$ cat src/rtl/seq_alu.sv
// seq_alu: registered ALU with start/done handshake, multi-cycle shifts and shift-add multiply
module seq_alu #(
  parameter int DATA_WIDTH = 8,
  parameter int CNT_WIDTH  = $clog2(DATA_WIDTH) + 1
) (
  input  logic                  clk,
  input  logic                  reset,
  input  logic                  start,
  input  logic [3:0]            op,
  input  logic [DATA_WIDTH-1:0] in1,
  input  logic [DATA_WIDTH-1:0] in2,
  output logic [DATA_WIDTH-1:0] out,
  output logic                  carry,
  output logic                  overflow,
  output logic                  zero,
  output logic                  negative,
  output logic                  illegal,
  output logic                  busy,
  output logic                  done
);
  localparam logic [1:0] IDLE = 2'd0, EXEC = 2'd1, FIN = 2'd2;
  localparam logic [CNT_WIDTH-1:0] W_CNT = CNT_WIDTH'(DATA_WIDTH);
  localparam logic [DATA_WIDTH-1:0] W_VAL = DATA_WIDTH'(DATA_WIDTH);
  localparam int M = DATA_WIDTH - 1;

  logic [1:0]            state_q, state_d;
  logic [3:0]            op_q, op_d;
  logic [DATA_WIDTH-1:0] a_q, a_d, acc_q, acc_d, b_q, b_d, out_q, out_d;
  logic [CNT_WIDTH-1:0]  cnt_q, cnt_d;
  logic carry_q, carry_d, ovf_q, ovf_d, zero_q, zero_d, neg_q, neg_d, ill_q, ill_d, done_q, done_d;
  logic [DATA_WIDTH:0]   sum, diff, mul_sum;
  logic [DATA_WIDTH-1:0] one_res, step_acc, step_b, step_res, res;
  logic one_c, one_v, multi, step_c, step_v, wr, res_c, res_v, res_il;

  assign out      = out_q;
  assign carry    = carry_q;
  assign overflow = ovf_q;
  assign zero     = zero_q;
  assign negative = neg_q;
  assign illegal  = ill_q;
  assign busy     = state_q == EXEC;
  assign done     = done_q;

  // single-cycle result and flags taken straight from the input operands
  always_comb begin
    sum     = {1'b0, in1} + {1'b0, in2};
    diff    = {1'b0, in1} - {1'b0, in2};
    multi   = op == 4'd7 || op == 4'd8 || op == 4'd9;
    one_res = op == 4'd0 ? sum[M:0] :
              op == 4'd1 ? diff[M:0] :
              op == 4'd2 ? in1 & in2 :
              op == 4'd3 ? in1 | in2 :
              op == 4'd4 ? in1 ^ in2 :
              op == 4'd5 ? ~in1 : '0;
    one_c   = op == 4'd0 ? sum[DATA_WIDTH] : op == 4'd1 ? diff[DATA_WIDTH] : 1'b0;
    one_v   = op == 4'd0 ? (in1[M] == in2[M]) && (sum[M] != in1[M]) :
              op == 4'd1 ? (in1[M] != in2[M]) && (diff[M] != in1[M]) : 1'b0;
  end

  // one iteration of the active multi-cycle op; MUL keeps the product as {acc, b}
  always_comb begin
    mul_sum  = {1'b0, acc_q} + (b_q[0] ? {1'b0, a_q} : '0);
    step_acc = op_q == 4'd7 ? {acc_q[M-1:0], 1'b0} :
               op_q == 4'd8 ? {1'b0, acc_q[M:1]} : mul_sum[DATA_WIDTH:1];
    step_b   = op_q == 4'd9 ? {mul_sum[0], b_q[M:1]} : b_q;
    step_res = op_q == 4'd9 ? step_b : step_acc;
    step_c   = op_q == 4'd7 ? acc_q[M] : op_q == 4'd8 ? acc_q[0] : 1'b0;
    step_v   = op_q == 4'd9 && step_acc != '0;
  end

  // handshake sequencing, datapath advance and result capture
  always_comb begin
    state_d = state_q;
    op_d    = op_q;
    a_d     = a_q;
    acc_d   = acc_q;
    b_d     = b_q;
    cnt_d   = cnt_q;
    wr      = 1'b0;
    res     = '0;
    res_c   = 1'b0;
    res_v   = 1'b0;
    res_il  = 1'b0;
    if (start && state_q != EXEC) begin
      op_d  = op;
      a_d   = in1;
      b_d   = in2;
      acc_d = op == 4'd9 ? '0 : in1;
      cnt_d = op == 4'd9 ? W_CNT : in2 >= W_VAL ? W_CNT : in2[CNT_WIDTH-1:0];
      if (multi && cnt_d != '0) begin
        state_d = EXEC;
      end else begin
        state_d = IDLE;
        wr      = 1'b1;
        res     = multi ? in1 : one_res;
        res_c   = multi ? 1'b0 : one_c;
        res_v   = multi ? 1'b0 : one_v;
        res_il  = op >= 4'd10;
      end
    end else if (state_q == EXEC) begin
      acc_d = step_acc;
      b_d   = step_b;
      cnt_d = cnt_q - CNT_WIDTH'(1);
      if (cnt_q == CNT_WIDTH'(1)) begin
        state_d = FIN;
        wr      = 1'b1;
        res     = step_res;
        res_c   = step_c;
        res_v   = step_v;
      end
    end else if (state_q == FIN) begin
      state_d = IDLE;
    end
    out_d   = wr ? res : out_q;
    carry_d = wr ? res_c : carry_q;
    ovf_d   = wr ? res_v : ovf_q;
    zero_d  = wr ? res == '0 : zero_q;
    neg_d   = wr ? res[M] : neg_q;
    ill_d   = wr ? res_il : ill_q;
    done_d  = wr;
  end

  // state and result registers, cleared asynchronously by an active-low reset
  always_ff @(posedge clk or negedge reset) begin
    if (!reset) begin
      state_q <= IDLE;
      op_q    <= '0;
      a_q     <= '0;
      acc_q   <= '0;
      b_q     <= '0;
      cnt_q   <= '0;
      out_q   <= '0;
      carry_q <= 1'b0;
      ovf_q   <= 1'b0;
      zero_q  <= 1'b0;
      neg_q   <= 1'b0;
      ill_q   <= 1'b0;
      done_q  <= 1'b0;
    end else begin
      state_q <= state_d;
      op_q    <= op_d;
      a_q     <= a_d;
      acc_q   <= acc_d;
      b_q     <= b_d;
      cnt_q   <= cnt_d;
      out_q   <= out_d;
      carry_q <= carry_d;
      ovf_q   <= ovf_d;
      zero_q  <= zero_d;
      neg_q   <= neg_d;
      ill_q   <= ill_d;
      done_q  <= done_d;
    end
  end
endmodule

$ cat config.mk
export PLATFORM = asap7
export DESIGN_NAME = seq_alu
export DESIGN_NICKNAME = d
export VERILOG_FILES = /design/src/rtl/seq_alu.sv
export SDC_FILE = /design/constraint.sdc
export NUM_CORES = 1
export LEC_CHECK = 0
export BUFFER_PORTS_ARGS = -buffer_cell BUFx2_ASAP7_75t_R
export CORE_UTILIZATION = 50
export CORNER = BC
export DETAILED_ROUTE_END_ITERATION = 7
export PLACE_DENSITY = 0.7
export SYNTH_ARGS = -nofsm -noshare
export SYNTH_HDL_FRONTEND = slang
export SYNTH_SLANG_ARGS = --single-unit
$ cat constraint.sdc
# times in ps, capacitances in fF
create_clock -name clk -period 265 [get_ports clk]
set_input_delay 26.5 -clock clk [delete_from_list [all_inputs] [get_ports clk]]
set_output_delay 26.5 -clock clk [all_outputs]
set_load 2 [all_outputs]
$ cat asap7_excerpts/config.mk
# Excerpt of asap7/config.mk
# A value set with ?= is a default, which the design's own settings replace.
export DONT_USE_CELLS          = *x1p*_ASAP7* *xp*_ASAP7*
export DONT_USE_CELLS          += SDF* ICG*
export IO_PLACER_H             ?= M4
export IO_PLACER_V             ?= M5
export MIN_ROUTING_LAYER       ?= M2
export MIN_CLK_ROUTING_LAYER   ?= M4
export MAX_ROUTING_LAYER       ?= M7
$ cat asap7_excerpts/tech.lef
# Excerpt of asap7/lef/asap7_tech_1x_201209.lef
LAYER M2
  TYPE ROUTING ;
  DIRECTION HORIZONTAL ;
  WIDTH 0.018 ;
  PITCH 0.045 0.036 ;
END M2
LAYER M3
  TYPE ROUTING ;
  DIRECTION VERTICAL ;
  PITCH 0.036 ;
  WIDTH 0.018 ;
END M3
LAYER M4
  TYPE ROUTING ;
  DIRECTION HORIZONTAL ;
  PITCH 0.048 ;
  WIDTH 0.024 ;
END M4
LAYER M5
  TYPE ROUTING ;
  DIRECTION VERTICAL ;
  PITCH 0.048 ;
  WIDTH 0.024 ;
END M5
LAYER M6
  TYPE ROUTING ;
  DIRECTION HORIZONTAL ;
  PITCH 0.064 ;
  WIDTH 0.032 ;
END M6
LAYER M7
  TYPE ROUTING ;
  DIRECTION VERTICAL ;
  PITCH 0.064 ;
  WIDTH 0.032 ;
  TYPE ROUTING ;
  DIRECTION VERTICAL ;
END M7
# Excerpt of asap7/lef/asap7sc7p5t_28_R_1x_220121a.lef
SITE asap7sc7p5t
  CLASS CORE ;
  SIZE 0.054 BY 0.270 ;
END asap7sc7p5t
$ cat asap7_excerpts/setRC.tcl
# Excerpt of asap7/setRC.tcl
# Resistance in kohm and capacitance in fF, per um of wire. Final timing uses extracted values instead.
set_layer_rc -layer M2 -resistance 4.62311E-02 -capacitance 1.84542E-01
set_layer_rc -layer M3 -resistance 3.63251E-02 -capacitance 1.53955E-01
set_layer_rc -layer M4 -resistance 2.03083E-02 -capacitance 1.89434E-01
set_layer_rc -layer M5 -resistance 1.93005E-02 -capacitance 1.71593E-01
set_layer_rc -layer M6 -resistance 1.18619E-02 -capacitance 1.76146E-01
set_layer_rc -layer M7 -resistance 1.25311E-02 -capacitance 1.47030E-01
set_wire_rc -signal -resistance 3.23151E-02 -capacitance 1.73323E-01
set_wire_rc -clock -resistance 5.13971E-02 -capacitance 1.44549E-01
$ cat asap7_excerpts/cells.lib
/* Excerpt of the cell library that the flow read, with its values unchanged. Cells: for some kinds
   of gate, the type with the most instances after synthesis (run 1). Some cells of the worst setup
   path after synthesis (run 1) are included. Some of that path's arcs have their delay table, with
   only the index points near the path's slews and loads. Of an arc's conditions, only those that
   set its delay on the path are kept. Further tables are examples, with their first few index
   points only. Units and nominal conditions, the same in each file, are given once. Other cells,
   attributes and tables are omitted. */
/* asap7/lib/NLDM/asap7sc7p5t_AO_RVT_FF_nldm_211120.lib.gz */
library (asap7sc7p5t_AO_RVT_FF_nldm_211120) {
  delay_model : table_lookup;
  capacitive_load_unit (1,ff);
  leakage_power_unit : "1pW";
  time_unit : "1ps";
  voltage_unit : "1V";
  input_threshold_pct_fall : 50;
  input_threshold_pct_rise : 50;
  nom_temperature : 0;
  nom_voltage : 0.77;
  output_threshold_pct_fall : 50;
  output_threshold_pct_rise : 50;
  slew_lower_threshold_pct_fall : 10;
  slew_lower_threshold_pct_rise : 10;
  slew_upper_threshold_pct_fall : 90;
  slew_upper_threshold_pct_rise : 90;
  operating_conditions (PVT_0P77V_0C) {
    process : 1;
    temperature : 0;
    voltage : 0.77;
  }
  lu_table_template (delay_template_7x7_x1) {
    variable_1 : input_net_transition;
    variable_2 : total_output_net_capacitance;
  }
  power_lut_template (power_template_7x7_x1) {
    variable_1 : input_transition_time;
    variable_2 : total_output_net_capacitance;
  }
  cell (AO21x1_ASAP7_75t_R) {
    area : 0.08748;
    leakage_power () {
      value : 82.0151;
    }
    pin (Y) {
      direction : output;
      function : "(A1 * A2) + (B)";
      max_capacitance : 46.08;
      internal_power () {
        related_pin : "B";
        when : "(!A1 * !A2)";
        rise_power (power_template_7x7_x1) {
          index_1 ("5, 10");
          index_2 ("0.72, 1.44, 2.88");
          values ( \
            "0.124563, 0.130423, 0.135505", \
            "0.118582, 0.123404, 0.128664" \
          );
        }
      }
    }
    pin (A1) {
      direction : input;
      capacitance : 0.620008;
    }
    pin (A2) {
      direction : input;
      capacitance : 0.634173;
    }
    pin (B) {
      direction : input;
      capacitance : 0.634463;
    }
  }
  cell (AO32x1_ASAP7_75t_R) {
    area : 0.11664;
    pin (Y) {
      direction : output;
      function : "(A1 * A2 * A3) + (B1 * B2)";
      max_capacitance : 46.08;
      timing () {
        related_pin : "B1";
        timing_sense : positive_unate;
        timing_type : combinational;
        when : "(A1 * A2 * !A3 * B2)";
        cell_fall (delay_template_7x7_x1) {
          index_1 ("5, 10");
          index_2 ("0.72, 1.44, 2.88");
          values ( \
            "20.4311, 22.8672, 26.9813", \
            "21.7358, 24.1981, 28.2935" \
          );
        }
      }
    }
    pin (A1) {
      direction : input;
      capacitance : 0.555933;
    }
    pin (A2) {
      direction : input;
      capacitance : 0.469737;
    }
    pin (A3) {
      direction : input;
      capacitance : 0.517448;
    }
    pin (B1) {
      direction : input;
      capacitance : 0.485909;
    }
    pin (B2) {
      direction : input;
      capacitance : 0.443089;
    }
  }
}
/* asap7/lib/NLDM/asap7sc7p5t_INVBUF_RVT_FF_nldm_220122.lib.gz */
library (asap7sc7p5t_INVBUF_RVT_FF_nldm_211120) {
  lu_table_template (delay_template_7x7_x1) {
    variable_1 : input_net_transition;
    variable_2 : total_output_net_capacitance;
  }
  cell (BUFx2_ASAP7_75t_R) {
    area : 0.0729;
    pin (Y) {
      direction : output;
      function : "A";
      max_capacitance : 92.16;
      timing () {
        related_pin : "A";
        timing_sense : positive_unate;
        timing_type : combinational;
        cell_rise (delay_template_7x7_x1) {
          index_1 ("5, 10");
          index_2 ("2.88, 5.76, 11.52");
          values ( \
            "15.1458, 19.2469, 27.0069", \
            "16.6819, 20.7855, 28.5441" \
          );
        }
      }
    }
    pin (A) {
      direction : input;
      capacitance : 0.577042;
    }
  }
  cell (INVx1_ASAP7_75t_R) {
    area : 0.04374;
    leakage_power () {
      value : 32.6162;
    }
    pin (Y) {
      direction : output;
      function : "!A";
      max_capacitance : 46.08;
      timing () {
        related_pin : "A";
        timing_sense : negative_unate;
        timing_type : combinational;
        cell_fall (delay_template_7x7_x1) {
          index_1 ("10, 20, 40");
          index_2 ("0.72, 1.44, 2.88");
          values ( \
            "5.91043, 7.93671, 11.3697", \
            "7.4414, 10.1602, 14.3589", \
            "9.35102, 13.0167, 18.6943" \
          );
        }
      }
    }
    pin (A) {
      direction : input;
      capacitance : 0.683716;
    }
  }
}
/* asap7/lib/NLDM/asap7sc7p5t_SIMPLE_RVT_FF_nldm_211120.lib.gz */
library (asap7sc7p5t_SIMPLE_RVT_FF_nldm_250407) {
  lu_table_template (delay_template_7x7) {
    variable_1 : input_net_transition;
    variable_2 : total_output_net_capacitance;
  }
  cell (AND3x1_ASAP7_75t_R) {
    area : 0.08748;
    pin (Y) {
      direction : output;
      function : "(A * B * C)";
      max_capacitance : 46.08;
      timing () {
        related_pin : "B";
        timing_sense : positive_unate;
        timing_type : combinational;
        cell_rise (delay_template_7x7) {
          index_1 ("5, 10");
          index_2 ("0.72, 1.44");
          values ( \
            "16.7725, 19.377", \
            "17.7186, 20.3156" \
          );
        }
      }
    }
    pin (A) {
      direction : input;
      capacitance : 0.653322;
    }
    pin (B) {
      direction : input;
      capacitance : 0.612447;
    }
    pin (C) {
      direction : input;
      capacitance : 0.645417;
    }
  }
  cell (FAx1_ASAP7_75t_R) {
    area : 0.20412;
    pin (CON) {
      direction : output;
      function : "(!A * !B) + (!A * !CI) + (!B * !CI)";
      max_capacitance : 46.08;
    }
    pin (SN) {
      direction : output;
      function : "(A * B * !CI) + (A * !B * CI) + (!A * B * CI) + (!A * !B * !CI)";
      max_capacitance : 46.08;
      timing () {
        related_pin : "CON";
        timing_sense : negative_unate;
        timing_type : combinational_fall;
        when : "(A * B * !CI)";
        cell_fall (delay_template_7x7) {
          index_1 ("10, 20, 40");
          index_2 ("0.72, 1.44");
          values ( \
            "8.70379, 11.0591", \
            "10.9948, 13.9784", \
            "13.8285, 17.8343" \
          );
        }
      }
    }
    pin (A) {
      direction : input;
      capacitance : 2.04328;
    }
    pin (B) {
      direction : input;
      capacitance : 2.24198;
    }
    pin (CI) {
      direction : input;
      capacitance : 1.65129;
    }
  }
  cell (NAND2x1_ASAP7_75t_R) {
    area : 0.08748;
    pin (Y) {
      direction : output;
      function : "(!A) + (!B)";
      max_capacitance : 46.08;
      timing () {
        related_pin : "B";
        timing_sense : negative_unate;
        timing_type : combinational;
        cell_rise (delay_template_7x7) {
          index_1 ("5, 10, 20, 40");
          index_2 ("0.72, 1.44, 2.88");
          values ( \
            "6.22961, 8.31209, 12.2772", \
            "7.80387, 9.91639, 13.8902", \
            "10.0462, 12.84, 17.2648", \
            "13.3297, 16.99, 22.7989" \
          );
        }
      }
    }
    pin (A) {
      direction : input;
      capacitance : 1.07898;
    }
    pin (B) {
      direction : input;
      capacitance : 1.08055;
    }
  }
  cell (OR4x1_ASAP7_75t_R) {
    area : 0.10206;
    pin (Y) {
      direction : output;
      function : "(A) + (B) + (C) + (D)";
      max_capacitance : 46.08;
      timing () {
        related_pin : "C";
        timing_sense : positive_unate;
        timing_type : combinational;
        cell_fall (delay_template_7x7) {
          index_1 ("5, 10");
          index_2 ("0.72, 1.44, 2.88");
          values ( \
            "25.011, 27.8934, 32.5978", \
            "25.9044, 28.7735, 33.4832" \
          );
        }
      }
    }
    pin (A) {
      direction : input;
      capacitance : 0.65693;
    }
    pin (B) {
      direction : input;
      capacitance : 0.613645;
    }
    pin (C) {
      direction : input;
      capacitance : 0.612334;
    }
    pin (D) {
      direction : input;
      capacitance : 0.630443;
    }
  }
}
/* asap7/lib/NLDM/asap7sc7p5t_SEQ_RVT_FF_nldm_220123.lib */
library (asap7sc7p5t_SEQ_RVT_FF_nldm_220123) {
  power_lut_template (passive_power_template_7x1) {
    variable_1 : input_transition_time;
  }
  cell (DFFASRHQNx1_ASAP7_75t_R) {
    area : 0.37908;
    leakage_power () {
      value : 190.671;
    }
    pin (QN) {
      direction : output;
      function : "IQN";
      max_capacitance : 46.08;
    }
    pin (CLK) {
      direction : input;
      capacitance : 0.503152;
      internal_power () {
        when : "(!D * !RESETN * !SETN * !QN)";
        rise_power (passive_power_template_7x1) {
          index_1 ("5, 10");
          values ( \
            "0.3345, 0.32966" \
          );
        }
      }
    }
    pin (D) {
      direction : input;
      capacitance : 0.623429;
    }
    pin (RESETN) {
      direction : input;
      capacitance : 0.802909;
    }
    pin (SETN) {
      direction : input;
      capacitance : 1.16446;
    }
    ff (IQN,IQNN) {
      clear : "!SETN";
      clocked_on : "CLK";
      next_state : "!D";
      preset : "!RESETN";
    }
  }
}
## After elaboration in Yosys (flattened, before gate mapping)

Cells that the tools add are included.

| word-level totals | value |
|---|---|
| bits of input ports | 23 |
| word-level logic and storage cells | 109 |
| register bits | 48 |

| cells by class | value |
|---|---|
| multiplexer cells | 52 |
| reductions and logical operators | 14 |
| eq/ne operators | 20 |
| bitwise operators | 4 |
| $add $sub $neg | 4 |
| magnitude comparators | 2 |

Operators by type and width:

| kind | count |
|---|---|
| 8-bit two-way mux | 21 |
| 1-bit two-way mux | 23 |
| 8-bit by 8-bit adder with 9-bit output | 2 |
| 4-bit by 3-bit equality test with 1-bit output, second input constant | 4 |
| 4-bit equality test, second input constant | 4 |
| 4-bit two-way mux | 4 |
| 8-bit by 8-bit subtractor with 9-bit output | 1 |
| 8-bit bitwise AND | 1 |
| 4-bit by 1-bit equality test with 1-bit output, second input constant | 2 |
| 4-bit by 2-bit equality test with 1-bit output, second input constant | 2 |
| 8-bit by 4-bit greater-or-equal comparator with 1-bit output, second input constant | 1 |
| 8-bit logical NOT | 1 |
| 2-bit two-way mux | 4 |
| 8-bit NOT | 1 |
| 8-bit bitwise OR | 1 |
| 8-bit nonzero test | 1 |
| 8-bit bitwise XOR | 1 |
| 1-bit logical AND | 5 |
| 4-bit greater-or-equal comparator, second input constant | 1 |
| 4-bit logical NOT | 1 |
| 4-bit nonzero test | 1 |
| 4-bit by 1-bit subtractor with 4-bit output, second input constant | 1 |
| 1-bit inequality test | 3 |
| 3-bit by 1-bit inequality test with 1-bit output, second input constant | 1 |
| 8 further kinds | 9 |

## Depth between registers and ports, before layout

Gate-level depths: netlist (run 1).

| logic depth | value |
|---|---|
| depth after elaboration | 11 |
| gate-level depth with buffers | 14 |
| gate-level depth less buffers | 13 |

## Worst setup path after synthesis (run 1)

Ideal clock, no wire load.

| timing | value |
|---|---|
| path type | input to register |
| start point | in in1[0] |
| end point | reg zero_q, in the netlist zero |
| data required time | 250.1 ps |
| path buffers | 1 |
| stages on the path | 13 |
| setup time | 14.9 ps |
| arrival | 264.7 ps |
| path slack | -14.6 ps |
| path through | BUFx2 > INVx1 > NAND2x1 > INVx1 > FAx1 > AO21x1 > AO32x1 > OR4x1 > AO32x1 > INVx1 > AND3x1 > AND4x1 > AO32x2 |

| on the way | value |
|---|---|
| word-level cells in the longest chain between the ends | 11 |
| elaborated cells on any way between the ends | 16 |
| classes of those cells | add/sub (2); mux (9); bitwise (4); reduce/logical (1) |

Ends and longest elaborated chain:

| element | RTL line | text |
|---|---|---|
| start, declared | 10 | `input logic [DATA_WIDTH-1:0] in1,` |
| branches (longest 7 deep; another with 8-bit by 8-bit subtractor with 9-bit output) | -- |  |
| 8-bit two-way mux * | 95 | `res = multi ? in1 : one_res;` |
| 8-bit two-way mux * | 90 | `if (multi && cnt_d != '0) begin` |
| 8-bit two-way mux * | 84 | `if (start && state_q != EXEC) begin` |
| 8-bit logical NOT * | 117 | `zero_d = wr ? res == '0 : zero_q;` |
| end signal, assigned | 149 | `zero_q <= zero_d;` |
| end, declared | 30 | `logic carry_q, carry_d, ovf_q, ovf_d, zero_q, zero_d, neg_q, neg_d, ill_q, ill_d, done_q, done_d;` |

Every way passes the cells marked *.
A chain may end at the register's enable or synchronous reset.

## Worst setup path after layout (run 1)

| timing | value |
|---|---|
| start point | reg acc_q[0] |
| end point | reg zero_q, in the netlist zero |

| on the way | value |
|---|---|
| word-level cells in the longest chain between the ends | 8 |
| elaborated cells on any way between the ends | 9 |
| classes of those cells | add/sub (1); mux (7); reduce/logical (1) |

Ends and longest elaborated chain:

| element | RTL line | text |
|---|---|---|
| start, declared | 28 | `logic [DATA_WIDTH-1:0] a_q, a_d, acc_q, acc_d, b_q, b_d, out_q, out_d;` |
| start signal, assigned | 129 | `acc_q <= '0;` |
| start signal, assigned | 143 | `acc_q <= acc_d;` |
| 8-bit by 8-bit adder with 9-bit output | 62 | `mul_sum = {1'b0, acc_q} + (b_q[0] ? {1'b0, a_q} : '0);` |
| 8-bit two-way mux | 64 | `op_q == 4'd8 ? {1'b0, acc_q[M:1]} : mul_sum[DATA_WIDTH:1];` |
| 8-bit two-way mux | 63 | `step_acc = op_q == 4'd7 ? {acc_q[M-1:0], 1'b0} :` |
| 8-bit two-way mux * | 66 | `step_res = op_q == 4'd9 ? step_b : step_acc;` |
| 8-bit two-way mux * | 104 | `if (cnt_q == CNT_WIDTH'(1)) begin` |
| 8-bit two-way mux * | 100 | `end else if (state_q == EXEC) begin` |
| 8-bit two-way mux * | 84 |  |
| 8-bit logical NOT * | 117 |  |

Every way passes the cells marked *; elsewhere a longest branch is shown, timed or not.

## The excerpt's cells in the synthesized netlist (run 1)

Cells by type:

| cell type | count | area of all instances (um^2) |
|---|---|---|
| INVx1 | 68 | 2.974 |
| AO21x1 | 50 | 4.374 |
| DFFASRHQNx1 | 47 | 17.817 |
| NAND2x1 | 40 | 3.499 |
| BUFx2 | 34 | 2.479 |
| AND3x1 | 29 | 2.537 |
| AO32x1 | 17 | 1.983 |
| OR4x1 | 8 | 0.816 |
| FAx1 | 2 | 0.408 |
| other types (32) | 257 | 30.939 |
| all cells | 552 | 67.826 |

## Worst setup path after synthesis (run 1), arc by arc

Ideal clock, no wire load.

| launch | value |
|---|---|
| path type | input to register |
| arrival at the input port | 26.5 ps |

Arc by arc:

| cell type | pins | edge in and out | slew at the input (ps) | fanout | load capacitance (fF) | cell delay (ps) |
|---|---|---|---|---|---|---|
| BUFx2 | A -> Y | rise -> rise | 0.0 | 10 | 7.59 | 20.2 |
| INVx1 | A -> Y | rise -> fall | 25.3 | 1 | 1.08 | 9.4 |
| NAND2x1 | B -> Y | fall -> rise | 11.3 | 2 | 1.76 | 11.2 |
| INVx1 | A -> Y | rise -> fall | 17.8 | 1 | 1.65 | 10.3 |
| FAx1 | CI -> CON | fall -> rise | 12.5 | 2 | 1.99 | 22.5 |
| FAx1 | CON -> SN | rise -> fall | 38.8 | 1 | 0.63 | 13.2 |
| AO21x1 | A2 -> Y | fall -> fall | 20.3 | 1 | 0.51 | 16.9 |
| AO32x1 | A3 -> Y | fall -> fall | 6.5 | 1 | 0.61 | 21.8 |
| OR4x1 | C -> Y | fall -> fall | 8.2 | 1 | 0.49 | 24.7 |
| AO32x1 | B1 -> Y | fall -> fall | 8.7 | 2 | 1.32 | 23.4 |
| INVx1 | A -> Y | fall -> rise | 12.3 | 1 | 0.61 | 6.7 |
| AND3x1 | B -> Y | rise -> rise | 7.6 | 1 | 0.61 | 16.9 |
| AND4x1 | C -> Y | rise -> rise | 8.5 | 1 | 0.52 | 20.9 |
| AO32x2 | A3 -> Y | rise -> rise | 9.3 | 1 | 0.62 | 20.1 |

| end of the path | value |
|---|---|
| arrival | 264.7 ps |
| data required time | 250.1 ps |
| path slack | -14.6 ps |

==> report_table.html, run 1 <==
<table>
<tr><th>Metric</th><th>Value</th></tr>
<tr><th colspan="2">Critical path</th></tr>
<tr><td>Crit Path Class</td><td>flip-flop to flip-flop</td></tr>
<tr><td>Critical path destination</td><td>zero</td></tr>
<tr><td>Worst r2r dst</td><td>zero</td></tr>
<tr><td>Element type at the critical path end</td><td>flip-flop</td></tr>
<tr><td>Reg2reg setup slack</td><td>-11 ps</td></tr>
<tr><td>Largest fanout on the critical path</td><td>4</td></tr>
<tr><td>Worst-case reg-to-reg path depth</td><td>10</td></tr>
<tr><td>Data arrival time of the worst path</td><td>between 300 and 400 ps</td></tr>
<tr><td>Crit path launch type</td><td>flip-flop</td></tr>
<tr><td>Required time of the critical path</td><td>approximately 300 ps</td></tr>
<tr><td>Launch point of the critical path</td><td>acc_q[0]</td></tr>
<tr><td>Startpoint of the most critical register-to-register path</td><td>acc_q[0]</td></tr>
<tr><th colspan="2">Clock tree</th></tr>
<tr><td>Number of instances resized during post-cts repair</td><td>0</td></tr>
<tr><td>Maximum buffer depth of the clock tree</td><td>2</td></tr>
<tr><td>Cell chosen for the clock root</td><td>BUFx4_ASAP7_75t_R</td></tr>
<tr><td>Clock latency on the worst-skew pair</td><td>46 ps</td></tr>
<tr><td>Clock transition at the registers of the reported paths</td><td>roughly 23 ps</td></tr>
<tr><td>CTS H-tree lvls</td><td>2</td></tr>
<tr><td>Clock buffers created by TritonCTS</td><td>5</td></tr>
<tr><td>CTS tree</td><td>done</td></tr>
<tr><td>Num Clock Sinks</td><td>47</td></tr>
<tr><th colspan="2">Die</th></tr>
<tr><td>Count of pins on the block boundary</td><td>38</td></tr>
<tr><td>Die ar.</td><td>between 150 and 200 sq um</td></tr>
<tr><td>Initial Util</td><td>0.5152</td></tr>
<tr><td>Floorplan Core Area</td><td>between 100 and 150 sq um</td></tr>
<tr><td>Die Y</td><td>roughly 14 um</td></tr>
<tr><td>Die X-Extent</td><td>roughly 14 um</td></tr>
<tr><td>Site row count</td><td>42</td></tr>
<tr><th colspan="2">Cells and area</th></tr>
<tr><td>Multi-input logic area</td><td>43.90 sq um</td></tr>
<tr><td>Area growth from synthesis to layout</td><td>19.39%</td></tr>
<tr><td>Net count, final</td><td>~700</td></tr>
<tr><td>Number of standard cells in the final layout excluding fillers</td><td>around 780</td></tr>
<tr><td>Register cell area after layout</td><td>17.82 sq um</td></tr>
<tr><td>Number of antenna diodes</td><td>0</td></tr>
<tr><td>Filler Cell Count</td><td>about 750</td></tr>
<tr><td>Fraction of layout instances using a drive strength above 1</td><td>0.3977</td></tr>
<tr><th colspan="2">Place</th></tr>
<tr><td>Pre-CTS setup slack</td><td>-16.95 ps</td></tr>
<tr><td>Count of port buffers added during placement</td><td>37</td></tr>
<tr><td>Routability cong.</td><td>0.6080</td></tr>
<tr><td>Instance count after placement with tap cells included</td><td>761</td></tr>
<tr><td>HPWL reported at the end of detailed placement</td><td>about 1300 um</td></tr>
<tr><th colspan="2">Drt</th></tr>
<tr><td>M3 routed wirelength</td><td>between 800 and 900 um</td></tr>
<tr><td>Mean routed wirelength per cell</td><td>around 2.1 um</td></tr>
<tr><td>Via count</td><td>approximately 6000</td></tr>
<tr><td>Number of optimization iterations in the first detailed-route pass</td><td>4</td></tr>
<tr><td>Antenna Nets Post-Route</td><td>0</td></tr>
<tr><td>M4 WL</td><td>between 200 and 250 um</td></tr>
<tr><td>Iter 0 DRT Violations</td><td>a little over 200</td></tr>
<tr><td>Detailed-routing wirelength on M2</td><td>roughly 600 um</td></tr>
<tr><td>Average vias per placed instance</td><td>around 7.7</td></tr>
<tr><td>Wire length after detailed routing</td><td>1665 um</td></tr>
<tr><td>Post-route DRC</td><td>0</td></tr>
<tr><th colspan="2">Min path</th></tr>
<tr><td>Worst hold path class</td><td>input port to asynchronous set/reset pin</td></tr>
<tr><th colspan="2">Job</th></tr>
<tr><td>Max capacitance violation total</td><td>0</td></tr>
<tr><th colspan="2">Synth</th></tr>
<tr><td>Cell types with the largest area share after synthesis</td><td>DFFASRHQNx1_ASAP7_75t_R (26%), AO21x1_ASAP7_75t_R (6.4%), NAND2x1_ASAP7_75t_R (5.2%), INVx1_ASAP7_75t_R (4.4%), OA21x2_ASAP7_75t_R (4.1%)</td></tr>
<tr><td>Total of warnings raised by yosys</td><td>1</td></tr>
<tr><td>Synth unique cells</td><td>roughly 40</td></tr>
<tr><td>Netlist area before placement</td><td>slightly below 70 sq um</td></tr>
<tr><td>Synthesized instance count</td><td>roughly 550</td></tr>
<tr><td>Cell type with the largest total area after synthesis</td><td>DFFASRHQNx1_ASAP7_75t_R</td></tr>
<tr><td>Part of the Yosys area used for sequential elements</td><td>0.2627</td></tr>
<tr><td>Top flip-flop cell by instance count after synthesis</td><td>DFFASRHQNx1_ASAP7_75t_R</td></tr>
<tr><td>Most frequently used cell type in the post-synthesis netlist</td><td>INVx1_ASAP7_75t_R</td></tr>
<tr><td>Synth top area share</td><td>0.2627</td></tr>
<tr><td>Avg Cell Area, Syn</td><td>0.1229 sq um</td></tr>
<tr><td>Register bit count reported by yosys</td><td>between 40 and 50</td></tr>
<tr><td>Share of flip-flops with an asynchronous set or reset</td><td>1.000</td></tr>
<tr><td>Commonest cells in the synthesized netlist</td><td>INVx1_ASAP7_75t_R (68), AO21x1_ASAP7_75t_R (50), DFFASRHQNx1_ASAP7_75t_R (47)</td></tr>
<tr><th colspan="2">Outcome</th></tr>
<tr><td>Violations in the final reports</td><td>negative setup slack</td></tr>
<tr><td>Status</td><td>finished, violations left</td></tr>
<tr><th colspan="2">Pwr</th></tr>
<tr><td>Net switching fraction of the power</td><td>0.4198</td></tr>
<tr><td>Peak supply drop</td><td>10.35 mV</td></tr>
<tr><td>NetSw</td><td>0.001048 W</td></tr>
<tr><td>Sequential share of power</td><td>0.228</td></tr>
<tr><td>Clock network fraction of total power</td><td>0.059</td></tr>
<tr><td>Leakage</td><td>between 40 and 50 nW</td></tr>
<tr><td>Logic pwr share</td><td>0.712</td></tr>
<tr><td>Power density relative to cell area</td><td>just over 30000 mW/mm^2</td></tr>
<tr><td>Design internal power</td><td>about 0.0014 W</td></tr>
<tr><th colspan="2">STA</th></tr>
<tr><td>Max-Slew Margin vs Limit</td><td>0.4496</td></tr>
<tr><td>Max Clk Rate</td><td>~3.6 GHz</td></tr>
<tr><td>Final setup fails</td><td>1</td></tr>
<tr><td>Count of endpoints failing hold in the final timing report</td><td>0</td></tr>
<tr><td>Slack of the critical path</td><td>-11.40 ps</td></tr>
<tr><td>Setup clock skew after layout</td><td>3.960 ps</td></tr>
<tr><td>Worst-case hold slack</td><td>0.1749 ps</td></tr>
<tr><td>Final Slew Violations</td><td>0</td></tr>
<tr><td>Period utilization</td><td>1.043</td></tr>
<tr><td>Setup repair after global routing missed its margin</td><td>yes</td></tr>
<tr><td>Time the worst path needs with I/O delays and setup</td><td>~280 ps</td></tr>
<tr><td>Least-Margin Pin Slew</td><td>approximately 180 ps</td></tr>
<tr><th colspan="2">GRT</th></tr>
<tr><td>Wire length of the first global-routing pass</td><td>around 2600 um</td></tr>
<tr><td>Vias in the first global route</td><td>between 5000 and 6000</td></tr>
<tr><td>Overall routing resource usage</td><td>0.1124</td></tr>
<tr><td>Total congestion overflow</td><td>0</td></tr>
<tr><td>Largest net degree at the start of global routing</td><td>between 40 and 50</td></tr>
</table>
==> critical path, cell delays in order (launching register included) <==
cell	delay (ps)
DFFASRHQNx1_ASAP7_75t_R	53
OA31x2_ASAP7_75t_R	32
OA31x2_ASAP7_75t_R	21
AO21x1_ASAP7_75t_R	14
MAJx2_ASAP7_75t_R	19
XNOR2x2_ASAP7_75t_R	27
AND4x1_ASAP7_75t_R	14
OR4x1_ASAP7_75t_R	29
AOI22x1_ASAP7_75t_R	14
AND4x1_ASAP7_75t_R	22
AO32x2_ASAP7_75t_R	20
==> power groups by stage <==
stage	clock, W	sequential, W	combinational, W
5_1_grt	0.000157	0.000580	0.00184
4_1_cts	0.000149	0.000570	0.00176
3_3_place_gp	0	0.000580	0.00171
3_5_place_dp	0	0.000583	0.00172
6_report	0.000148	0.000571	0.00178
2_1_floorplan	0	0.000560	0.00138
==> logic make-up after synthesis <==
group	Yosys count	synth area share
AO/OA/AOI/OAI	189	0.3325
XOR/XNOR	25	0.05911
adder cells (fa/ha/maj)	17	0.03504
buffers and inverters	108	0.08942
flip-flops	47	0.2627
other	1	0.0006449
AND/OR/NAND/NOR	165	0.2206
==> stage by stage <==
stage	util	instance area, sq um	setup TNS, ps	total power (W)
detailed placement	0.6032	79.42	-21.51	0.002308
global placement	0.6032	79.42	-16.97	0.002292
global route	0.6151	80.98	-25.74	0.002580
finish	0.6151	80.98	-11.40	0.002498
floorplan	-	69.97	-10.59	0.001941
CTS	0.6132	80.73	-15.19	0.002476
==> final cells by class <==
cell class,instances,area share
tie,47,0.02539
clock buffer,5,0.006302
inverter,68,0.03673
clock inverter,3,0.002881
timing repair buffer,128,0.1363
sequential,47,0.2200
multi-input combinational,396,0.5421
tap,84,0.03025
==> flip-flops by register name, indices dropped and copies added, names as in the netlist <==
| register | flops |
|---|---|
| out | 8 |
| done | 1 |
| b_q | 8 |
| cnt_q | 4 |
| illegal | 1 |
| carry | 1 |
| zero | 1 |
| a_q | 8 |
| overflow | 1 |
| acc_q | 8 |
| state_q | 2 |
| op_q | 4 |
==> layout by cell type, fill, tap and decap left out, types with 21 or more instances in the layout <==
cell type                synthesis  routed
AND2x2_ASAP7_75t_R              22      22
AND3x1_ASAP7_75t_R              29      29
AO21x1_ASAP7_75t_R              50      50
BUFx2_ASAP7_75t_R               34      39
BUFx3_ASAP7_75t_R                4      82
DFFASRHQNx1_ASAP7_75t_R         47      47
INVx1_ASAP7_75t_R               68      68
NAND2x1_ASAP7_75t_R             40      40
NOR2x1_ASAP7_75t_R              21      21
OA21x2_ASAP7_75t_R              27      27
TIEHIx1_ASAP7_75t_R              1      47
==> worst min-delay path by stage <==
| stage | cells past startpoint | to | startpoint | slack (ps) |
|---|---|---|---|---|
| final | 1 | out[7] | reset | 0.2 |
| after global routing | 2 | b_q[4] | in2[4] | 3 |
| after CTS | 2 | a_q[4] | in1[4] | 0.2 |
| after detailed placement | 1 | out[5] | out[5] | 38 |
| after global placement | 1 | out[2] | out[2] | 38 |
| after floorplan | 0 | a_q[0] | reset | 10 |
==> repair_timing <==
item                       4_1_cts  5_1_grt
cloned                           1        0
setup buffers                    5        2
setup endpoints to repair        3        4
hold endpoints to repair         0        1
pin swaps                       12       11
hold buffers                     0        1
==> metal layers <==
metal	global-route usage	part of all wire	vias to the layer above
M4	0.02646	0.13	25
M1	-	-	2207
M3	0.2284	0.50	463
M7	0	0	-
M5	0.01645	0.012	0
M2	0.2736	0.37	3300
M6	0	0	0
(Power assumes the default switching activity.)
==> inputs of run 2 (changes only) <==
Settings changed: REMOVE_ABC_BUFFERS set to 1, SKIP_CTS_REPAIR_TIMING set to 1.
Clock period 265 ps to 240 ps, I/O delays scaled along.
==> report_table.html, run 2 (synthesis gave the netlist of run 1 again) <==
<table>
<tr><th>Metric</th><th>Value</th></tr>
<tr><th colspan="2">Outcome</th></tr>
<tr><td>Status</td><td>finished, violations left</td></tr>
<tr><td>Violations in the final reports</td><td>negative setup slack</td></tr>
<tr><th colspan="2">Pwr</th></tr>
<tr><td>NetSw</td><td>around 0.0012 W</td></tr>
<tr><td>Clock network fraction of total power</td><td>0.056</td></tr>
<tr><td>Total power after layout</td><td>slightly below 0.003 W</td></tr>
<tr><td>Power density relative to cell area</td><td>33870 mW/mm^2</td></tr>
<tr><td>Sequential share of power</td><td>0.213</td></tr>
<tr><td>Net switching fraction of the power</td><td>0.4090</td></tr>
<tr><td>Leakage</td><td>~52 nW</td></tr>
<tr><td>Logic pwr share</td><td>0.731</td></tr>
<tr><td>Design internal power</td><td>around 0.0017 W</td></tr>
<tr><td>Peak supply drop</td><td>approximately 13 mV</td></tr>
<tr><th colspan="2">Drt</th></tr>
<tr><td>Average vias per placed instance</td><td>between 7 and 8</td></tr>
<tr><td>M3 routed wirelength</td><td>about 900 um</td></tr>
<tr><td>Number of optimization iterations in the first detailed-route pass</td><td>4</td></tr>
<tr><td>Wire length after detailed routing</td><td>~1800 um</td></tr>
<tr><td>M4 WL</td><td>214 um</td></tr>
<tr><td>Antenna Nets Post-Route</td><td>0</td></tr>
<tr><td>Mean routed wirelength per cell</td><td>~2.1 um</td></tr>
<tr><td>Detailed-routing wirelength on M2</td><td>617 um</td></tr>
<tr><td>Iter 0 DRT Violations</td><td>between 150 and 200</td></tr>
<tr><td>Via count</td><td>around 6100</td></tr>
<tr><td>Post-route DRC</td><td>0</td></tr>
<tr><th colspan="2">Die</th></tr>
<tr><td>Floorplan Core Area</td><td>about 130 sq um</td></tr>
<tr><td>Site row count</td><td>42</td></tr>
<tr><td>Die ar.</td><td>about 190 sq um</td></tr>
<tr><td>Initial Util</td><td>0.5152</td></tr>
<tr><td>Die X-Extent</td><td>approximately 14 um</td></tr>
<tr><td>Count of pins on the block boundary</td><td>38</td></tr>
<tr><td>Die Y</td><td>~14 um</td></tr>
<tr><th colspan="2">Place</th></tr>
<tr><td>Count of port buffers added during placement</td><td>37</td></tr>
<tr><td>Pre-CTS setup slack</td><td>-40.22 ps</td></tr>
<tr><td>Instance count after placement with tap cells included</td><td>just over 800</td></tr>
<tr><td>HPWL reported at the end of detailed placement</td><td>around 1400 um</td></tr>
<tr><td>Routability cong.</td><td>approximately 0.6</td></tr>
<tr><th colspan="2">Cells and area</th></tr>
<tr><td>Number of antenna diodes</td><td>0</td></tr>
<tr><td>Number of standard cells in the final layout excluding fillers</td><td>around 840</td></tr>
<tr><td>Area growth from synthesis to layout</td><td>27.19%</td></tr>
<tr><td>Top library cells by usage in the layout, fill and taps aside</td><td>BUFx3_ASAP7_75t_R (139), INVx1_ASAP7_75t_R (68), AO21x1_ASAP7_75t_R (50)</td></tr>
<tr><td>Fraction of layout instances using a drive strength above 1</td><td>0.4441</td></tr>
<tr><td>Net count, final</td><td>776</td></tr>
<tr><td>Leading cell type in the layout, fill and taps excluded</td><td>BUFx3_ASAP7_75t_R</td></tr>
<tr><th colspan="2">Critical path</th></tr>
<tr><td>Largest fanout on the critical path</td><td>7</td></tr>
<tr><td>Cell occurring most often along the worst timing path</td><td>AND4x1_ASAP7_75t_R</td></tr>
<tr><td>Crit path launch type</td><td>flip-flop</td></tr>
<tr><td>Required time of the critical path</td><td>~270 ps</td></tr>
<tr><td>Worst path cell trace</td><td>OA22x2, OA31x2, AO21x1, MAJx2, XNOR2x2, AND4x1, OR4x1, AOI22x1, AND4x1, AO32x2</td></tr>
<tr><td>Element type at the critical path end</td><td>flip-flop</td></tr>
<tr><td>Cell with the biggest individual delay on the critical path</td><td>DFFASRHQNx1_ASAP7_75t_R</td></tr>
<tr><td>Critical path's top delay family</td><td>compound AO/OA/AOI/OAI gates</td></tr>
<tr><td>Crit Path Class</td><td>flip-flop to flip-flop</td></tr>
<tr><td>Data arrival time of the worst path</td><td>between 300 and 400 ps</td></tr>
<tr><td>Count of buffering cells on the critical path with inverters included</td><td>0</td></tr>
<tr><td>Slowest stage delay, CP</td><td>approximately 59 ps</td></tr>
<tr><td>Worst-case reg-to-reg path depth</td><td>10</td></tr>
<tr><td>Levels on crit path</td><td>10</td></tr>
<tr><th colspan="2">STA</th></tr>
<tr><td>Max-Slew Margin vs Limit</td><td>0.4743</td></tr>
<tr><td>Max Clk Rate</td><td>between 3 and 4 GHz</td></tr>
<tr><td>Fin Setup TNS</td><td>-212.2 ps</td></tr>
<tr><td>Least-Margin Pin Slew</td><td>168.2 ps</td></tr>
<tr><td>Final Slew Violations</td><td>0</td></tr>
<tr><td>Setup clock skew after layout</td><td>2.852 ps</td></tr>
<tr><td>Period utilization</td><td>1.165</td></tr>
<tr><td>Worst-case hold slack</td><td>approximately 1.7 ps</td></tr>
<tr><td>Time the worst path needs with I/O delays and setup</td><td>around 280 ps</td></tr>
<tr><td>Count of endpoints failing hold in the final timing report</td><td>0</td></tr>
<tr><td>Slack of the critical path</td><td>-39.56 ps</td></tr>
<tr><td>Setup repair after global routing missed its margin</td><td>yes</td></tr>
<tr><td>Final setup fails</td><td>12</td></tr>
<tr><th colspan="2">Clock tree</th></tr>
<tr><td>Maximum buffer depth of the clock tree</td><td>2</td></tr>
<tr><td>CTS tree</td><td>done</td></tr>
<tr><td>Clock latency on the worst-skew pair</td><td>between 40 and 50 ps</td></tr>
<tr><td>Num Clock Sinks</td><td>47</td></tr>
<tr><td>Clock buffers created by TritonCTS</td><td>5</td></tr>
<tr><td>Clock transition at the registers of the reported paths</td><td>22 ps</td></tr>
<tr><td>Cell chosen for the clock root</td><td>BUFx4_ASAP7_75t_R</td></tr>
<tr><td>CTS H-tree lvls</td><td>2</td></tr>
<tr><th colspan="2">GRT</th></tr>
<tr><td>Largest net degree at the start of global routing</td><td>48</td></tr>
<tr><td>Wire length of the first global-routing pass</td><td>2751 um</td></tr>
<tr><td>Overall routing resource usage</td><td>0.1180</td></tr>
<tr><td>Total congestion overflow</td><td>0</td></tr>
<tr><td>Vias in the first global route</td><td>5550</td></tr>
<tr><th colspan="2">Min path</th></tr>
<tr><td>Worst hold path class</td><td>input port to asynchronous set/reset pin</td></tr>
<tr><th colspan="2">Job</th></tr>
<tr><td>Max capacitance violation total</td><td>0</td></tr>
</table>
==> run 2: changes by cell type in the layout (fill, tap and decap cells not counted) <==
cell                change
BUFx2_ASAP7_75t_R       -1
BUFx6f_ASAP7_75t_R      +2
BUFx3_ASAP7_75t_R      +57
OR2x6_ASAP7_75t_R       +1
OR2x2_ASAP7_75t_R       -1
==> run 2: stage by stage <==
| step | util | cell area, sq um |
|---|---|---|
| 2_1_floorplan | - | 66.75 |
| 3_3_place_gp | 0.6426 | 84.61 |
| 3_5_place_dp | 0.6426 | 84.61 |
| 4_1_cts | 0.6483 | 85.35 |
| 5_1_grt | 0.6553 | 86.27 |
| 6_report | 0.6553 | 86.27 |
==> run 2: worst register-to-register path: cells and delay by family (launching register included) <==
family	cells	stage delay, ps
DFF	1	59
AOI/OAI and AO/OA	5	98
xor gates and xnor gates	1	27
adders and majority gates	1	19
and+or+nand+nor	3	67
==> run 2: metal layers <==
layer	track usage	vias up	part of all wire
M1	-	2323	-
M2	0.2727	3341	0.35
M3	0.2530	445	0.51
M4	0.02384	27	0.12
M5	0.02034	0	0.015
M6	0	0	0
M7	0	-	0
==> run 2: path summary, 6_finish.rpt <==
check | slack [ps] | start | end
max | -40 | a_q[3] | zero
min | 2 | reset | out[7]
max reg2reg | -40 | a_q[3] | zero
min reg2reg | 39 | out[4] | out[4]
max in group asynchronous | 198 | reset | state_q[1]
min in group clk | 4 | in1[7] | a_q[7]
==> run 2: power by group through the flow <==
stage          combinational [W]  sequential [W]  clock (W)
6_report                 0.00214        0.000623   0.000164
3_3_place_gp             0.00205        0.000628          0
2_1_floorplan            0.00138        0.000683          0
3_5_place_dp             0.00207        0.000632          0
4_1_cts                  0.00207        0.000623   0.000165
5_1_grt                  0.00222        0.000632   0.000172
==> run 2: layout make-up <==
class                   count  area, sq um
clock buffers               5       0.5103
clock inverters             3       0.2333
fillers                   718        45.39
inverters                  68        2.974
multi-input cells         396        43.99
flip-flops and latches     47        17.82
well taps                  84        2.449
tie cells                  47        2.056
repair buffers            186        16.24
==> inputs of run 3 (changes only) <==
Settings changed: ABC_AREA set to 1.
==> report_table.html, run 3 <==
<table>
<tr><th>Metric</th><th>Value</th></tr>
<tr><th colspan="2">Clock tree</th></tr>
<tr><td>Num Clock Sinks</td><td>between 40 and 50</td></tr>
<tr><td>Cell chosen for the clock root</td><td>BUFx4_ASAP7_75t_R</td></tr>
<tr><td>Clock transition at the registers of the reported paths</td><td>~22 ps</td></tr>
<tr><td>CTS tree</td><td>done</td></tr>
<tr><td>CTS H-tree lvls</td><td>2</td></tr>
<tr><td>Maximum buffer depth of the clock tree</td><td>2</td></tr>
<tr><td>Clock buffers created by TritonCTS</td><td>5</td></tr>
<tr><td>Clock latency on the worst-skew pair</td><td>roughly 45 ps</td></tr>
<tr><th colspan="2">Drt</th></tr>
<tr><td>Average vias per placed instance</td><td>a little under 7</td></tr>
<tr><td>Post-route DRC</td><td>0</td></tr>
<tr><td>Iter 0 DRT Violations</td><td>74</td></tr>
<tr><td>Via count</td><td>around 5600</td></tr>
<tr><td>Antenna Nets Post-Route</td><td>0</td></tr>
<tr><td>Mean routed wirelength per cell</td><td>1.902 um</td></tr>
<tr><td>Number of optimization iterations in the first detailed-route pass</td><td>4</td></tr>
<tr><td>Wire length after detailed routing</td><td>between 1500 and 2000 um</td></tr>
<tr><th colspan="2">Critical path</th></tr>
<tr><td>Crit Path Class</td><td>flip-flop to flip-flop</td></tr>
<tr><td>Data arrival time of the worst path</td><td>between 200 and 300 ps</td></tr>
<tr><td>Crit path launch type</td><td>flip-flop</td></tr>
<tr><td>Required time of the critical path</td><td>about 270 ps</td></tr>
<tr><td>Critical path's top delay family</td><td>simple AND/OR/NAND/NOR gates</td></tr>
<tr><td>Element type at the critical path end</td><td>flip-flop</td></tr>
<tr><td>Count of buffering cells on the critical path with inverters included</td><td>4</td></tr>
<tr><td>Cell with the biggest individual delay on the critical path</td><td>DFFASRHQNx1_ASAP7_75t_R</td></tr>
<tr><td>Largest fanout on the critical path</td><td>10</td></tr>
<tr><td>Cell occurring most often along the worst timing path</td><td>OAI21x1_ASAP7_75t_R</td></tr>
<tr><td>Slowest stage delay, CP</td><td>roughly 45 ps</td></tr>
<tr><td>Worst path cell trace</td><td>BUFx6f, BUFx3, NOR2x1, NAND2x1, OAI21x1, INVx1, OAI21x1, BUFx6f, AND2x4, OAI21x1, NAND2x1, AOI21x1, OAI21x1, NOR2x1, NAND3x1, OAI21x1</td></tr>
<tr><th colspan="2">Pwr</th></tr>
<tr><td>Peak supply drop</td><td>a little over 10 mV</td></tr>
<tr><td>Sequential share of power</td><td>0.224</td></tr>
<tr><td>Leakage</td><td>about 46 nW</td></tr>
<tr><td>Clock network fraction of total power</td><td>0.061</td></tr>
<tr><td>Logic pwr share</td><td>0.715</td></tr>
<tr><td>NetSw</td><td>approximately 0.0012 W</td></tr>
<tr><td>Design internal power</td><td>0.001408 W</td></tr>
<tr><td>Net switching fraction of the power</td><td>0.4638</td></tr>
<tr><td>Power density relative to cell area</td><td>about 32000 mW/mm^2</td></tr>
<tr><th colspan="2">Synth</th></tr>
<tr><td>Commonest cells in the synthesized netlist</td><td>INVx1_ASAP7_75t_R (107), NOR2x1_ASAP7_75t_R (66), AO21x1_ASAP7_75t_R (63)</td></tr>
<tr><td>Adder-Cell Fraction of Synth Area</td><td>0.007928</td></tr>
<tr><td>Top flip-flop cell by instance count after synthesis</td><td>DFFASRHQNx1_ASAP7_75t_R</td></tr>
<tr><td>Post-synthesis xor/xnor area fraction</td><td>0.02378</td></tr>
<tr><td>Total of warnings raised by yosys</td><td>1</td></tr>
<tr><td>Netlist area before placement</td><td>68.05 sq um</td></tr>
<tr><td>Register bit count reported by yosys</td><td>47</td></tr>
<tr><td>Synth unique cells</td><td>between 40 and 50</td></tr>
<tr><td>Dominant combinational cell family by area after synthesis</td><td>compound AO/OA/AOI/OAI gates</td></tr>
<tr><td>Part of the Yosys area used for sequential elements</td><td>0.2618</td></tr>
<tr><td>Share of flip-flops with an asynchronous set or reset</td><td>1.000</td></tr>
<tr><td>Cell type with the largest total area after synthesis</td><td>DFFASRHQNx1_ASAP7_75t_R</td></tr>
<tr><td>Most frequently used cell type in the post-synthesis netlist</td><td>INVx1_ASAP7_75t_R</td></tr>
<tr><td>Avg Cell Area, Syn</td><td>approximately 0.11 sq um</td></tr>
<tr><td>Cell types with the largest area share after synthesis</td><td>DFFASRHQNx1_ASAP7_75t_R (26%), NOR2x1_ASAP7_75t_R (8.5%), AO21x1_ASAP7_75t_R (8.1%), NAND2x1_ASAP7_75t_R (8.0%), INVx1_ASAP7_75t_R (6.9%)</td></tr>
<tr><td>Compound-Gate Fraction of Synth Area</td><td>0.3126</td></tr>
<tr><td>Synthesized instance count</td><td>599</td></tr>
<tr><td>Synth top area share</td><td>0.2618</td></tr>
<tr><td>Simple-gate share of the synthesized area</td><td>0.2998</td></tr>
<tr><th colspan="2">STA</th></tr>
<tr><td>Count of endpoints failing hold in the final timing report</td><td>0</td></tr>
<tr><td>Fin Setup TNS</td><td>-110.2 ps</td></tr>
<tr><td>Least-Margin Pin Slew</td><td>around 130 ps</td></tr>
<tr><td>Slack of the critical path</td><td>-17.24 ps</td></tr>
<tr><td>Time the worst path needs with I/O delays and setup</td><td>~260 ps</td></tr>
<tr><td>Setup clock skew after layout</td><td>around 3.8 ps</td></tr>
<tr><td>Final setup fails</td><td>11</td></tr>
<tr><td>Max Clk Rate</td><td>a little under 4 GHz</td></tr>
<tr><td>Max-Slew Margin vs Limit</td><td>0.5821</td></tr>
<tr><td>Final Slew Violations</td><td>0</td></tr>
<tr><td>Setup repair after global routing missed its margin</td><td>yes</td></tr>
<tr><td>Period utilization</td><td>1.072</td></tr>
<tr><th colspan="2">GRT</th></tr>
<tr><td>Largest net degree at the start of global routing</td><td>48</td></tr>
<tr><td>Wire length of the first global-routing pass</td><td>around 2500 um</td></tr>
<tr><td>Overall routing resource usage</td><td>0.1074</td></tr>
<tr><td>Total congestion overflow</td><td>0</td></tr>
<tr><td>Vias in the first global route</td><td>approximately 5300</td></tr>
<tr><th colspan="2">Cells and area</th></tr>
<tr><td>Filler Cell Count</td><td>approximately 770</td></tr>
<tr><td>Net count, final</td><td>just under 800</td></tr>
<tr><td>Number of antenna diodes</td><td>0</td></tr>
<tr><td>Fraction of layout instances using a drive strength above 1</td><td>0.2867</td></tr>
<tr><td>Leading cell type in the layout, fill and taps excluded</td><td>INVx1_ASAP7_75t_R</td></tr>
<tr><td>Area growth from synthesis to layout</td><td>19.86%</td></tr>
<tr><td>Top library cells by usage in the layout, fill and taps aside</td><td>INVx1_ASAP7_75t_R (107), BUFx3_ASAP7_75t_R (69), NOR2x1_ASAP7_75t_R (65)</td></tr>
<tr><th colspan="2">Min path</th></tr>
<tr><td>Worst hold path class</td><td>input port to flip-flop</td></tr>
<tr><th colspan="2">Die</th></tr>
<tr><td>Die Y</td><td>about 14 um</td></tr>
<tr><td>Die X-Extent</td><td>13.67 um</td></tr>
<tr><td>Count of pins on the block boundary</td><td>38</td></tr>
<tr><td>Die ar.</td><td>~190 sq um</td></tr>
<tr><td>Floorplan Core Area</td><td>131.7 sq um</td></tr>
<tr><td>Initial Util</td><td>0.5168</td></tr>
<tr><td>Site row count</td><td>42</td></tr>
<tr><th colspan="2">Place</th></tr>
<tr><td>Count of port buffers added during placement</td><td>37</td></tr>
<tr><td>HPWL reported at the end of detailed placement</td><td>about 1300 um</td></tr>
<tr><td>Pre-CTS setup slack</td><td>-13.38 ps</td></tr>
<tr><td>Routability cong.</td><td>approximately 0.58</td></tr>
<tr><th colspan="2">Outcome</th></tr>
<tr><td>Violations in the final reports</td><td>negative setup slack</td></tr>
<tr><td>Status</td><td>finished, violations left</td></tr>
<tr><th colspan="2">Job</th></tr>
<tr><td>Max capacitance violation total</td><td>0</td></tr>
</table>
## run 3: cell type report
cell class,count,area [sq um],share of cell area
well taps,84,2.449,0.03003
multi-input cells,423,43.94,0.5388
flip-flops and latches,47,17.82,0.2184
clock inverters,2,0.1458,0.001788
tie cells,47,2.056,0.02521
repair buffers,111,9.390,0.1151
inverters,114,5.176,0.06346
clock buffers,6,0.5832,0.007151
## run 3: metrics by stage
stage / instance area (sq um) / instances / utilization / total power (W) / hold WS [ps]
after floorplan: 68.88 / 631 / - / 0.001970 / 7.097
after global placement: 80.32 / 822 / 0.6101 / 0.002421 / 37.87
after detailed placement: 80.32 / 822 / 0.6101 / 0.002439 / 38.07
after CTS: 81.05 / 830 / 0.6156 / 0.002599 / -1.335
after global routing: 81.56 / 834 / 0.6195 / 0.002723 / 1.007
final: 81.56 / 834 / 0.6195 / 0.002626 / 0.1501
## run 3: final timing paths
path | from | endpoint | slack (ps) | cells past startpoint
max | b_q[0] | zero | -17 | 16
min | op[3] | op_q[3] | 0.2 | 2
max reg2reg | b_q[0] | zero | -17 | 16
min reg2reg | b_q[2] | b_q[2] | 38 | 1
max in group asynchronous | reset | state_q[0] | 207 | 2
min in group asynchronous | reset | out[7] | 5 | 2
## run 3: metal layers
layer	up-vias	global-route usage	wire (um)
M3	323	0.2418	849
M6	0	0	0
M2	3083	0.2382	569
M1	2206	-	-
M7	-	0	0
M5	0	0.02160	33
M4	31	0.01523	133
## run 3: cell families after synthesis
group,after synthesis
xor gates and xnor gates,10
adders and majority gates,3
and+or+nand+nor,215
other,1
buffers and inverters,128
AOI/OAI and AO/OA,195
DFF,47
## run 3: power groups by stage
stage / combinational, W / clock (W) / sequential [W]
after floorplan: 0.00136 / 0 / 0.000610
after global placement: 0.00183 / 0 / 0.000595
after detailed placement: 0.00184 / 0 / 0.000597
after CTS: 0.00185 / 0.000162 / 0.000588
after global routing: 0.00196 / 0.000169 / 0.000597
final: 0.00188 / 0.000161 / 0.000588
